$ cat src/rtl/wb_queue_pkg.sv
// wb_queue_pkg: shared widths, queue depth and entry type for the writeback queue
// Port summary: none (package). WIDTH_SEG/WIDTH_WORD match the register file; WB_DEPTH is the default queue depth.
package wb_queue_pkg;
  localparam int WIDTH_SEG  = 4;
  localparam int WIDTH_WORD = 32;
  localparam int WB_DEPTH   = 4;
  typedef struct packed {
    logic [WIDTH_SEG-1:0]  addr;
    logic [WIDTH_WORD-1:0] data;
  } wb_entry_t;
  function automatic logic [2**WIDTH_SEG-1:0] seg_onehot(input logic [WIDTH_SEG-1:0] a);
    return (2**WIDTH_SEG)'(1) << a;
  endfunction
endpackage

$ cat src/rtl/wb_fwd_match.sv
// wb_fwd_match: finds the youngest valid queue entry whose address matches a lookup
// Ports: ents/valid (physical slots), head (oldest slot), addr (lookup) -> hit, data (0 when no hit).
module wb_fwd_match import wb_queue_pkg::*; #(
  parameter int DEPTH = WB_DEPTH
) (
  input  wb_entry_t                    ents [DEPTH],
  input  logic [DEPTH-1:0]             valid,
  input  logic [$clog2(DEPTH)-1:0]     head,
  input  logic [WIDTH_SEG-1:0]         addr,
  output logic                         hit,
  output logic [WIDTH_WORD-1:0]        data
);
  localparam int PW = $clog2(DEPTH);
  logic [PW-1:0] idx;
  // Walk from oldest to youngest so the last match found wins.
  always_comb begin
    hit = 1'b0;
    data = '0;
    idx = head;
    for (int k = 0; k < DEPTH; k++) begin
      idx = head + PW'(k);
      if (valid[idx] && ents[idx].addr == addr) begin
        hit = 1'b1;
        data = ents[idx].data;
      end
    end
  end
endmodule

$ cat src/rtl/wb_queue.sv
// wb_queue: in-order writeback buffer draining up to two results per cycle into the register file
// Ports: clk, rst_n (async active-low); alu_*/mem_* producers; in_ready; write0/waddr0/in0 (oldest),
// write1/waddr1/in1 (second oldest); pending register mask; fwd_addr*/fwd_hit*/fwd_data* bypass lookups.
module wb_queue import wb_queue_pkg::*; #(
  parameter int DEPTH = WB_DEPTH
) (
  input  logic                    clk,
  input  logic                    rst_n,
  input  logic                    alu_valid,
  input  logic [WIDTH_SEG-1:0]    alu_addr,
  input  logic [WIDTH_WORD-1:0]   alu_data,
  input  logic                    mem_valid,
  input  logic [WIDTH_SEG-1:0]    mem_addr,
  input  logic [WIDTH_WORD-1:0]   mem_data,
  output logic                    in_ready,
  output logic                    write0,
  output logic [WIDTH_SEG-1:0]    waddr0,
  output logic [WIDTH_WORD-1:0]   in0,
  output logic                    write1,
  output logic [WIDTH_SEG-1:0]    waddr1,
  output logic [WIDTH_WORD-1:0]   in1,
  output logic [2**WIDTH_SEG-1:0] pending,
  input  logic [WIDTH_SEG-1:0]    fwd_addr0,
  input  logic [WIDTH_SEG-1:0]    fwd_addr1,
  output logic                    fwd_hit0,
  output logic                    fwd_hit1,
  output logic [WIDTH_WORD-1:0]   fwd_data0,
  output logic [WIDTH_WORD-1:0]   fwd_data1
);
  localparam int PW = $clog2(DEPTH);
  localparam int CW = PW + 1;
  wb_entry_t        ents [DEPTH];
  logic [PW-1:0]    head, tail, head1, tail_m;
  logic [CW-1:0]    count;
  logic [DEPTH-1:0] valid;
  logic             push_a, push_m;
  logic [1:0]       push, pop;
  // Readiness is judged from registered count only, so both producers can always land.
  assign in_ready = count <= CW'(DEPTH - 2);
  assign push_a   = alu_valid & in_ready;
  assign push_m   = mem_valid & in_ready;
  assign push     = {1'b0, push_a} + {1'b0, push_m};
  assign tail_m   = push_a ? tail + PW'(1) : tail;
  assign head1    = head + PW'(1);
  assign write0   = count != '0;
  assign waddr0   = ents[head].addr;
  assign in0      = ents[head].data;
  // A same-address pair drains one per cycle so write order never depends on port priority.
  assign write1   = count >= CW'(2) && ents[head1].addr != ents[head].addr;
  assign waddr1   = ents[head1].addr;
  assign in1      = ents[head1].data;
  assign pop      = {1'b0, write0} + {1'b0, write1};
  for (genvar i = 0; i < DEPTH; i++) begin : g_valid
    assign valid[i] = {1'b0, PW'(i) - head} < count;
  end
  always_comb begin
    pending = '0;
    for (int i = 0; i < DEPTH; i++)
      pending = pending | (valid[i] ? seg_onehot(ents[i].addr) : '0);
  end
  always_ff @(posedge clk or negedge rst_n) begin
    if (!rst_n) begin
      head  <= '0;
      tail  <= '0;
      count <= '0;
    end else begin
      head  <= head + PW'(pop);
      tail  <= tail + PW'(push);
      count <= count + CW'(push) - CW'(pop);
    end
  end
  // Entry payloads need no reset; validity comes from head/count.
  always_ff @(posedge clk) begin
    if (push_a) ents[tail] <= '{addr: alu_addr, data: alu_data};
    if (push_m) ents[tail_m] <= '{addr: mem_addr, data: mem_data};
  end
  wb_fwd_match #(.DEPTH(DEPTH)) u_fwd0 (
    .ents(ents), .valid(valid), .head(head), .addr(fwd_addr0), .hit(fwd_hit0), .data(fwd_data0)
  );
  wb_fwd_match #(.DEPTH(DEPTH)) u_fwd1 (
    .ents(ents), .valid(valid), .head(head), .addr(fwd_addr1), .hit(fwd_hit1), .data(fwd_data1)
  );
endmodule

$ cat config.mk
export PLATFORM = ihp-sg13g2
export DESIGN_NAME = wb_queue
export DESIGN_NICKNAME = d
export VERILOG_FILES = /design/src/rtl/wb_queue_pkg.sv /design/src/rtl/wb_fwd_match.sv /design/src/rtl/wb_queue.sv
export SDC_FILE = /design/constraint.sdc
export NUM_CORES = 1
export LEC_CHECK = 0
export ABC_AREA = 1
export BUFFER_PORTS_ARGS = -buffer_cell sg13g2_buf_2
export CAP_MARGIN = 10
export CORE_AREA = 22 22 236 239
export CTS_CLUSTER_SIZE = 7
export DETAILED_ROUTE_END_ITERATION = 12
export DIE_AREA = 0 0 258 261
export PLACE_DENSITY = 0.81
export RECOVER_POWER = 25
export SLEW_MARGIN = 25
export SYNTH_ARGS = -nofsm -noshare
export SYNTH_HDL_FRONTEND = slang
export SYNTH_SLANG_ARGS = --single-unit
$ cat constraint.sdc
create_clock -name clk -period 4.9 [get_ports clk]
set_clock_uncertainty 0.15 [all_clocks]
set_input_delay 0.245 -clock clk [delete_from_list [all_inputs] [get_ports clk]]
set_output_delay 0.245 -clock clk [all_outputs]
set_load 0.02 [all_outputs]
==> impl_metrics.json, run 1 <==
{
  "max_freq_ghz": 0.2482,
  "drt_iter0_drc": 1638,
  "io-pin-count": 241,
  "cap_viol_max_count": 0,
  "yosys-top-cells-area": "dfrbpq_1, nand2_1, o21ai_1",
  "route.detailed.drc": 0,
  "grt_max_degree": 17,
  "yosysWarnings": 1,
  "dp_cells": 2636,
  "syn_avg_cell_area_sq_um": 11.20,
  "yosysTopAreaCell": "dfrbpq_1",
  "crit_top_cell": "buf_1",
  "finalHoldViolCount": 0,
  "period_minus_slack_ns": 4.028,
  "grt_first_pass_wirelength_um": 113500,
  "rsz0062_at_grt": "false",
  "htreeDepth": 5,
  "synth_cells": 2222,
  "numCtsBuffers": 49,
  "critPathSlowestCell": "nand4_1",
  "worst_slew_pin_slew_ns": 0.7293,
  "die-area_sq_um": 67340,
  "path_max_fanout": 8,
  "critPathCaptureType": "primary output",
  "setup_violations": 0,
  "synth_seq_area_share_pct": 29.72,
  "clock_latency_ns": 0.38,
  "ys_seq_elements": 151,
  "area_growth_pct": 24.44,
  "slowest_delay_ns": 0.62,
  "route.metal4.wl_um": 7355,
  "ys_types": 32,
  "finalCritPeriodShare_pct": 82.21,
  "metal2Wirelength_um": 35530,
  "postCtsSetupBuffers": 0,
  "core_area_sq_um": 46020,
  "relSlewSlack_pct": 70.92,
  "dp_hpwl_um": 58730,
  "diodes": 0,
  "cp_num_buf_inv": 7,
  "tap_cells": 0,
  "cts.sinks": 151,
  "grt_pass1_vias": 16290,
  "cts_root_buf": "buf_8",
  "layout_common_cells": "nand2_1, o21ai_1, nor2_1",
  "drive_above_1_share_pct": 8.990,
  "startpoint_type": "register",
  "antenna_found_initial": 0,
  "crit_family": "buffers and inverters",
  "drv_fanout": 1,
  "grt.overflow.total": 0,
  "synth_top_area_share_pct": 29.72,
  "hold_buffers": 109,
  "via_per_inst": 6.263,
  "die_x_um": 258,
  "arrival_ns": 3.63,
  "ant_nets": 0,
  "vias": 17560,
  "dr.pass1.iters": 5,
  "nNetsFinal": 2880,
  "wl_metal3_um": 31360,
  "grt.total_usage_pct": 14.31,
  "ctsResizeCount": 0,
  "stdcell_count": 2803,
  "wl_per_cell_um": 26.58,
  "start_util_pct": 54.09,
  "path_clk_slew_ns": 0.03,
  "clock_path_buffers": 3,
  "criticalPathCategory": "reg2out",
  "num_rows": 57,
  "die_y_um": 261,
  "drt_wl_total_um": 74510,
  "gp_routability_congestion": 0.5929,
  "violations": "max-fanout violations",
  "cp_data_required_time_ns": 4.51,
  "path_cells": "buf_1, buf_1, xor2_1, nand2_1, nand2_1, xnor2_1, nand4_1, buf_1, buf_1, buf_1, buf_1, o21ai_1, nand2_1, a21oi_1, buf_2",
  "fin_tns_setup_ns": 0,
  "min_path_type": "in2reg",
  "port_buffers": 240,
  "cts_tree": "built",
  "synth_area_sq_um": 24900,
  "final_common_cell": "nand2_1",
  "drv_slew": 0,
  "status": "finished with violations"
}
tightest hold or removal path, delay by kind of cell:
kind / cells / cell delay, ns
xor+xnor: 1 / 0.08
buf+inv: 2 / 0.12
simple gates: 1 / 0.11
worst paths after layout:
kind / startpoint / end / slack [ns] / depth (start not counted)
setup reg to reg: head[1]$_DFF_PN0_ / ents[8]$_DFF_P_ / 1.25 / 20
hold reg to reg: ents[105]$_DFF_P_ / ents[105]$_DFF_P_ / 0.16 / 2
max in group asynchronous: rst_n / count[0]$_DFF_PN0_ / 4.14 / 2
min in group asynchronous: rst_n / count[2]$_DFF_PN0_ / 0.44 / 2
setup / recovery: head[1]$_DFF_PN0_ / fwd_data0[15] / 0.87 / 15
hold / removal: mem_valid / tail[0]$_DFF_PN0_ / 0.07 / 4
kinds of logic after synthesis:
logic type	share of synthesized area (%)
AOI/OAI and AO/OA	22.71
xor gates and xnor gates	2.216
buffers and inverters	11.87
DFF	29.72
muxes	0.1458
other	0.02916
and+or+nand+nor	33.31
synthesized netlist by cell type:
cell and n:
nand2_1 531, o21ai_1 338, nor2_1 291, inv_1 171, dfrbpq_1 151, a21oi_1 144, buf_1 121, a22oi_1 113
nand3_1 99, nand4_1 60, buf_2 41, xnor2_1 34, nor2b_1 29, buf_4 16, nand2_2 16, nor3_1 13
buf_8 10, nand2b_1 9, and2_1 5, buf_16 5, nor2_2 4, xor2_1 4, inv_2 3, a21o_1 2
a21oi_2 2, inv_4 2, mux2_1 2, nor4_1 2, inv_16 1, nand2b_2 1, nor2b_2 1, tiehi 1
stage by stage:
stage	util, %	setup slack, ns	hold WS, ns	area (sq um)
floorplan	-	2.918	0.1319	25930
global placement	60.39	1.533	0.1360	27790
detailed placement	60.39	1.399	0.1488	27790
CTS	67.63	0.9805	0.008598	31120
global route	67.31	0.6808	0.07157	30980
finish	67.31	0.8716	0.06658	30980
sequential cells by signal (all words and copies together) (netlist names):
| name | cells |
|---|---|
| head | 2 |
| tail | 2 |
| ents | 144 |
| count | 3 |
routing by layer:
metal	up-vias	part of all wire, %	track usage, %
Metal1	8469	-	-
Metal3	1192	42	21.52
Metal5	-	0.35	0.1138
Metal2	7864	48	36.03
Metal4	31	9.9	1.131
layout make-up:
| type | instances | area [sq um] |
|---|---|---|
| Timing Repair Buffer | 573 | 5483 |
| Fill cell | 2478 | 15040 |
| Tie cell | 144 | 1045 |
| Multi-Input combinational cell | 1700 | 14490 |
| Sequential cell | 151 | 7397 |
| Clock buffer | 49 | 1504 |
| Clock inverter | 9 | 48.99 |
| Inverter | 177 | 1009 |
Power of run 1 is not shown: default switching activity piles up to over one toggle a cycle in this logic, so the estimate is an artifact.
==> run 2, diff against run 1 <==
- CORE_AREA: 22 22 236 239 -> 22 22 238 241
- DIE_AREA: 0 0 258 261 -> 0 0 260 263
- PLACE_DENSITY: 0.81 -> 0.83
- clock period: 4.9 -> 3.6 ns (I/O delays scaled with it)
==> impl_metrics.json, run 2 (same netlist as run 1, synthesis figures left out) <==
{
  "route.metal4.wl_um": 8773,
  "startpoint": "head[0]$_DFF_PN0_",
  "rsz0062_at_grt": "false",
  "arrival_ns": 3.04,
  "ant_nets": 0,
  "largestRegisters": "ents x144, count x3",
  "min_path_type": "reg2reg",
  "setup.worst_path.end": "fwd_data0[24]",
  "wl_per_cell_um": 27.22,
  "dr.pass1.iters": 5,
  "worst_slew_pin_slew_ns": 0.5163,
  "cts_root_buf": "buf_8",
  "path_clk_slew_ns": 0.03,
  "grt_first_pass_wirelength_um": 115700,
  "drive_above_1_share_pct": 9.226,
  "area_growth_pct": 25.10,
  "diodes": 0,
  "die_y_um": 263,
  "grt_max_degree": 17,
  "rr_worst_depth": 19,
  "wl_metal3_um": 32420,
  "dp_cells": 2646,
  "die_x_um": 260,
  "path_max_fanout": 8,
  "setup_violations": 0,
  "finalCritPeriodShare_pct": 93.67,
  "final_common_cell": "nand2_1",
  "start_util_pct": 53.61,
  "cts.sinks": 151,
  "layout_common_cells": "nand2_1, o21ai_1, nor2_1, buf_1, buf_2",
  "r2r_setup_slack_ns": 0.30,
  "nNetsFinal": 2895,
  "via_per_inst": 6.316,
  "drt_wl_total_um": 76710,
  "cap_viol_max_count": 0,
  "grt.total_usage_pct": 14.38,
  "largest_register": "ents",
  "criticalPathCategory": "reg2out",
  "cts_tree": "built",
  "port_buffers": 240,
  "violations": "max-fanout violations",
  "num_rows": 57,
  "stdcell_count": 2818,
  "drv_slew": 0,
  "clock_latency_ns": 0.37,
  "clock_path_buffers": 3,
  "vias": 17800,
  "route.detailed.drc": 0,
  "drv_fanout": 1,
  "regToRegEndpoint": "ents[81]$_DFF_P_",
  "gp_routability_congestion": 0.5774,
  "tap_cells": 0,
  "antenna_found_initial": 0,
  "period_minus_slack_ns": 3.372,
  "r2r-start": "head[0]$_DFF_PN0_",
  "core_area_sq_um": 46440,
  "drt_iter0_drc": 1604,
  "cp_data_required_time_ns": 3.27,
  "startpoint_type": "register",
  "max_freq_ghz": 0.2966,
  "grt_pass1_vias": 16320,
  "numCtsBuffers": 49,
  "metal2Wirelength_um": 35140,
  "io-pin-count": 241,
  "critPathCaptureType": "primary output",
  "finalHoldViolCount": 0,
  "fin_tns_setup_ns": 0,
  "grt.overflow.total": 0,
  "dp_hpwl_um": 60140,
  "status": "finished with violations",
  "die-area_sq_um": 68380,
  "relSlewSlack_pct": 79.41,
  "htreeDepth": 5,
  "largest_reg_flops": 144
}
-- run 2: cell types whose count changed in the layout (fill, tap and decap cells not counted), moves of 2 or more --
| cell | previous run | this run |
|---|---|---|
| buf_1 | 279 | 292 |
| nand2_1 | 539 | 534 |
| nand2_2 | 8 | 13 |
| buf_2 | 185 | 183 |
| buf_4 | 0 | 2 |
| dlygate4sd3_1 | 109 | 111 |
-- run 2: critical path, cell delays in order (launching register included) --
cell and delay, ns:
dfrbpq_1 0.24, buf_1 0.19, buf_1 0.20, buf_1 0.21, nand2_1 0.10, nand3_1 0.06
nand2_1 0.17, xnor2_1 0.14, nor4_1 0.22, and2_2 0.27, buf_1 0.17, buf_1 0.20
nand3_1 0.15, o21ai_1 0.07, nand2_1 0.08, a21oi_1 0.07, buf_2 0.11
-- run 2: cell type report --
type,count,area (sq um)
fillers,2509,15290
clock buffers,49,1504
inverters,177,1009
tie cells,144,1045
flip-flops and latches,151,7397
multi-input cells,1700,14520
repair buffers,588,5621
clock inverters,9,48.99
-- run 2: how the worst min path moves through the flow --
stage	start	to	slack, ns	cells after the start
6_report	ents[105]$_DFF_P_	ents[105]$_DFF_P_	0.15	2
3_3_place_gp	ents[105]$_DFF_P_	ents[105]$_DFF_P_	0.14	2
5_1_grt	ents[86]$_DFF_P_	ents[86]$_DFF_P_	0.18	2
4_1_cts	ents[105]$_DFF_P_	ents[105]$_DFF_P_	0.15	2
3_5_place_dp	ents[105]$_DFF_P_	ents[105]$_DFF_P_	0.14	2
2_1_floorplan	rst_n	count[0]$_DFF_PN0_	0.13	0
-- run 2: repair_timing --
| action | in CTS | in global routing |
|---|---|---|
| setup buffers | 0 | 3 |
| hold endpoints to repair | 153 | 0 |
| endpoints found under the setup margin | 0 | 32 |
| hold buffers | 111 | 0 |
| gates resized for setup | 0 | 3 |
-- run 2: metal layers --
metal	global-route usage, %	part of all wire [%]	vias to the layer above
Metal5	0	0.50	-
Metal4	1.572	11	48
Metal3	21.69	42	1297
Metal2	36.09	46	7957
Metal1	-	-	8496
-- run 2: through the flow --
| stage | util, % | hold WS (ns) | worst slack [ns] | cell area (sq um) |
|---|---|---|---|---|
| floorplan | - | 0.1270 | 1.683 | 25930 |
| global placement | 60.03 | 0.1389 | 0.7002 | 27870 |
| detailed placement | 60.03 | 0.1381 | 0.5947 | 27870 |
| CTS | 67.28 | 0.1466 | 0.1787 | 31240 |
| global route | 67.07 | 0.1758 | 0.007839 | 31140 |
| finish | 67.07 | 0.1539 | 0.2280 | 31140 |
Power of run 2 is left out for the same reason.
==> run 3, diff against run 2 <==
- ABC_CLOCK_PERIOD_IN_PS: default -> 3600
- CORE_AREA: 22 22 238 241 -> 22 22 283 286
- DIE_AREA: 0 0 260 263 -> 0 0 305 308
- GPL_ROUTABILITY_DRIVEN: default -> 0
- PLACE_DENSITY: 0.83 -> 0.81
- SYNTH_HIERARCHICAL: default -> 1
==> impl_metrics.json, run 3 <==
{
  "status": "finished with violations",
  "violations": "max-fanout violations",
  "port_buffers": 240,
  "metal2Wirelength_um": 46520,
  "top_layer": "Metal5",
  "die-area_sq_um": 93940,
  "drt_wl_total_um": 113700,
  "critPathCaptureType": "primary output",
  "antenna_found_initial": 0,
  "regToRegEndpoint": "ents[133]$_DFF_P_",
  "largestRegisters": "ents x144, count x3",
  "startpoint": "head[0]$_DFF_PN0_",
  "finalHoldViolCount": 0,
  "yosysTopAreaCell": "dfrbpq_1",
  "synth_seq_area_share_pct": 19.99,
  "ys_types": 33,
  "nNetsFinal": 4321,
  "via_per_inst": 6.400,
  "cts_root_buf": "buf_8",
  "startpoint_type": "register",
  "post-synth-top-count-cell": "nand2_1",
  "core_area_sq_um": 67980,
  "numCtsBuffers": 49,
  "ys_seq_elements": 151,
  "fin_tns_setup_ns": 0,
  "tap_cells": 0,
  "area_growth_pct": 17.11,
  "r2r_setup_slack_ns": 0.74,
  "grt.total_usage_pct": 15.31,
  "setup_violations": 0,
  "num_rows": 69,
  "slowest_delay_ns": 0.34,
  "wl_metal3_um": 53390,
  "grt.overflow.total": 0,
  "die_y_um": 308,
  "dp_hpwl_um": 86340,
  "grt_pass1_vias": 24900,
  "min_delay_worst_endpoint": "tail[1]$_DFF_PN0_",
  "crit_top_cell": "buf_1",
  "place_area_sq_um": 39860,
  "rr_worst_depth": 12,
  "whs_path_depth": 1,
  "ant_nets": 0,
  "io-pin-count": 241,
  "path_clk_slew_ns": 0.03,
  "design_area_sq_um": 43340,
  "synth_area_sq_um": 37010,
  "htreeDepth": 5,
  "yosys-top-cells-area": "dfrbpq_1, o21ai_1, nand2_1",
  "largest_reg_flops": 144,
  "arrival_ns": 3.08,
  "cap_viol_max_count": 0,
  "layout_common_cells": "nand2_1, o21ai_1, buf_1",
  "route.metal4.wl_um": 12880,
  "dr.pass1.iters": 5,
  "final_common_cell": "nand2_1",
  "wl_per_cell_um": 26.80,
  "die_x_um": 305,
  "path_cells": "buf_2, nor2_2, nor2_1, inv_1, o21ai_1, nand2_1, o21ai_1, mux2_1, nand2_1, nor2_1, nor2b_2, buf_1, buf_1, buf_1, nand3_1, nor2b_1, buf_2",
  "clock_path_buffers": 3,
  "syn_avg_cell_area_sq_um": 10.38,
  "synth_cells": 3565,
  "cts.sinks": 151,
  "start_util_pct": 54.44,
  "rsz0062_at_grt": "false",
  "clock_latency_ns": 0.37,
  "largest_register": "ents",
  "period_minus_slack_ns": 3.413,
  "grt_max_degree": 17,
  "min_path_type": "reg2reg",
  "path_max_fanout": 8,
  "worst_slew_pin_slew_ns": 0.5302,
  "relSlewSlack_pct": 78.86,
  "route.detailed.drc": 0,
  "critPathSlowestCell": "o21ai_1",
  "criticalPathCategory": "reg2out",
  "cp_data_required_time_ns": 3.27,
  "r2r-start": "count[1]$_DFF_PN0_",
  "finalCritPeriodShare_pct": 94.80,
  "min_from": "tail[1]$_DFF_PN0_",
  "grt_first_pass_wirelength_um": 169300,
  "max_freq_ghz": 0.2930,
  "cts_tree": "built",
  "ys.flop_type": "dfrbpq_1",
  "drv_fanout": 1,
  "nFillCells": 3815,
  "synth_commonest_cells": "nand2_1, o21ai_1, nor2_1, nand3_1, inv_1",
  "diodes": 0,
  "yosysWarnings": 5,
  "vias": 27160,
  "drv_slew": 0,
  "drive_above_1_share_pct": 8.506,
  "synth_top_area_share_pct": 19.99,
  "drt_iter0_drc": 2710
}
-- run 3: worst max-delay path: cells and delay by family, from the launching register on --
family | cells | cell delay (ns)
compound gates | 2 | 0.42
buf+inv | 6 | 0.86
flops | 1 | 0.25
mux | 1 | 0.14
simple gates | 8 | 1.03
-- run 3: area by class of cell --
cell class	count	area, sq um	area share (%)
inverter	230	1281	2.956
tie	144	1045	2.411
sequential	151	7397	17.07
clock inverter	9	48.99	0.1130
clock buffer	49	1504	3.471
multi-input combinational	2866	24840	57.33
timing repair buffer	795	7218	16.65
-- run 3: routing by layer --
layer | track usage, % | vias to the layer above
Metal5 | 0.2690 | -
Metal4 | 2.127 | 103
Metal3 | 26.04 | 1838
Metal2 | 33.77 | 12070
Metal1 | - | 13150
-- run 3: worst max-delay path by stage --
stage / endpoint / slack (ns) / depth (start not counted)
final: fwd_data0[6] / 0.19 / 17
after global routing: fwd_data1[8] / 0.0004 / 19
after CTS: fwd_data1[8] / 0.08 / 19
after detailed placement: fwd_data1[8] / 0.48 / 19
after global placement: fwd_data1[7] / 0.58 / 19
after floorplan: fwd_data0[10] / 1.50 / 18
-- run 3: repair_timing --
item,4_1_cts,5_1_grt
resized for setup,0,5
setup buffers,0,16
hold buffers,111,0
endpoints found under the hold margin,152,0
endpoints found under the setup margin,0,47
-- run 3: cell families after synthesis --
group           Yosys count  synth area share, %
compound gates          922                23.57
xor+xnor                 30                1.177
buf+inv                 547                12.84
flops                   151                19.99
mux                       2              0.09807
other cells               1              0.01961
simple gates           1912                42.31
-- run 3: through the flow --
stage / utilization (%) / cells / worst slack (ns) / hold WS, ns
2_1_floorplan: - / 3708 / 1.496 / 0.1270
3_3_place_gp: 58.64 / 4059 / 0.5775 / 0.1584
3_5_place_dp: 58.64 / 4059 / 0.4827 / 0.1663
4_1_cts: 63.59 / 4228 / 0.08107 / 0.1722
5_1_grt: 63.75 / 4244 / 0.0003946 / 0.1872
6_report: 63.75 / 4244 / 0.1872 / 0.1686
Power of run 3 is left out for the same reason.
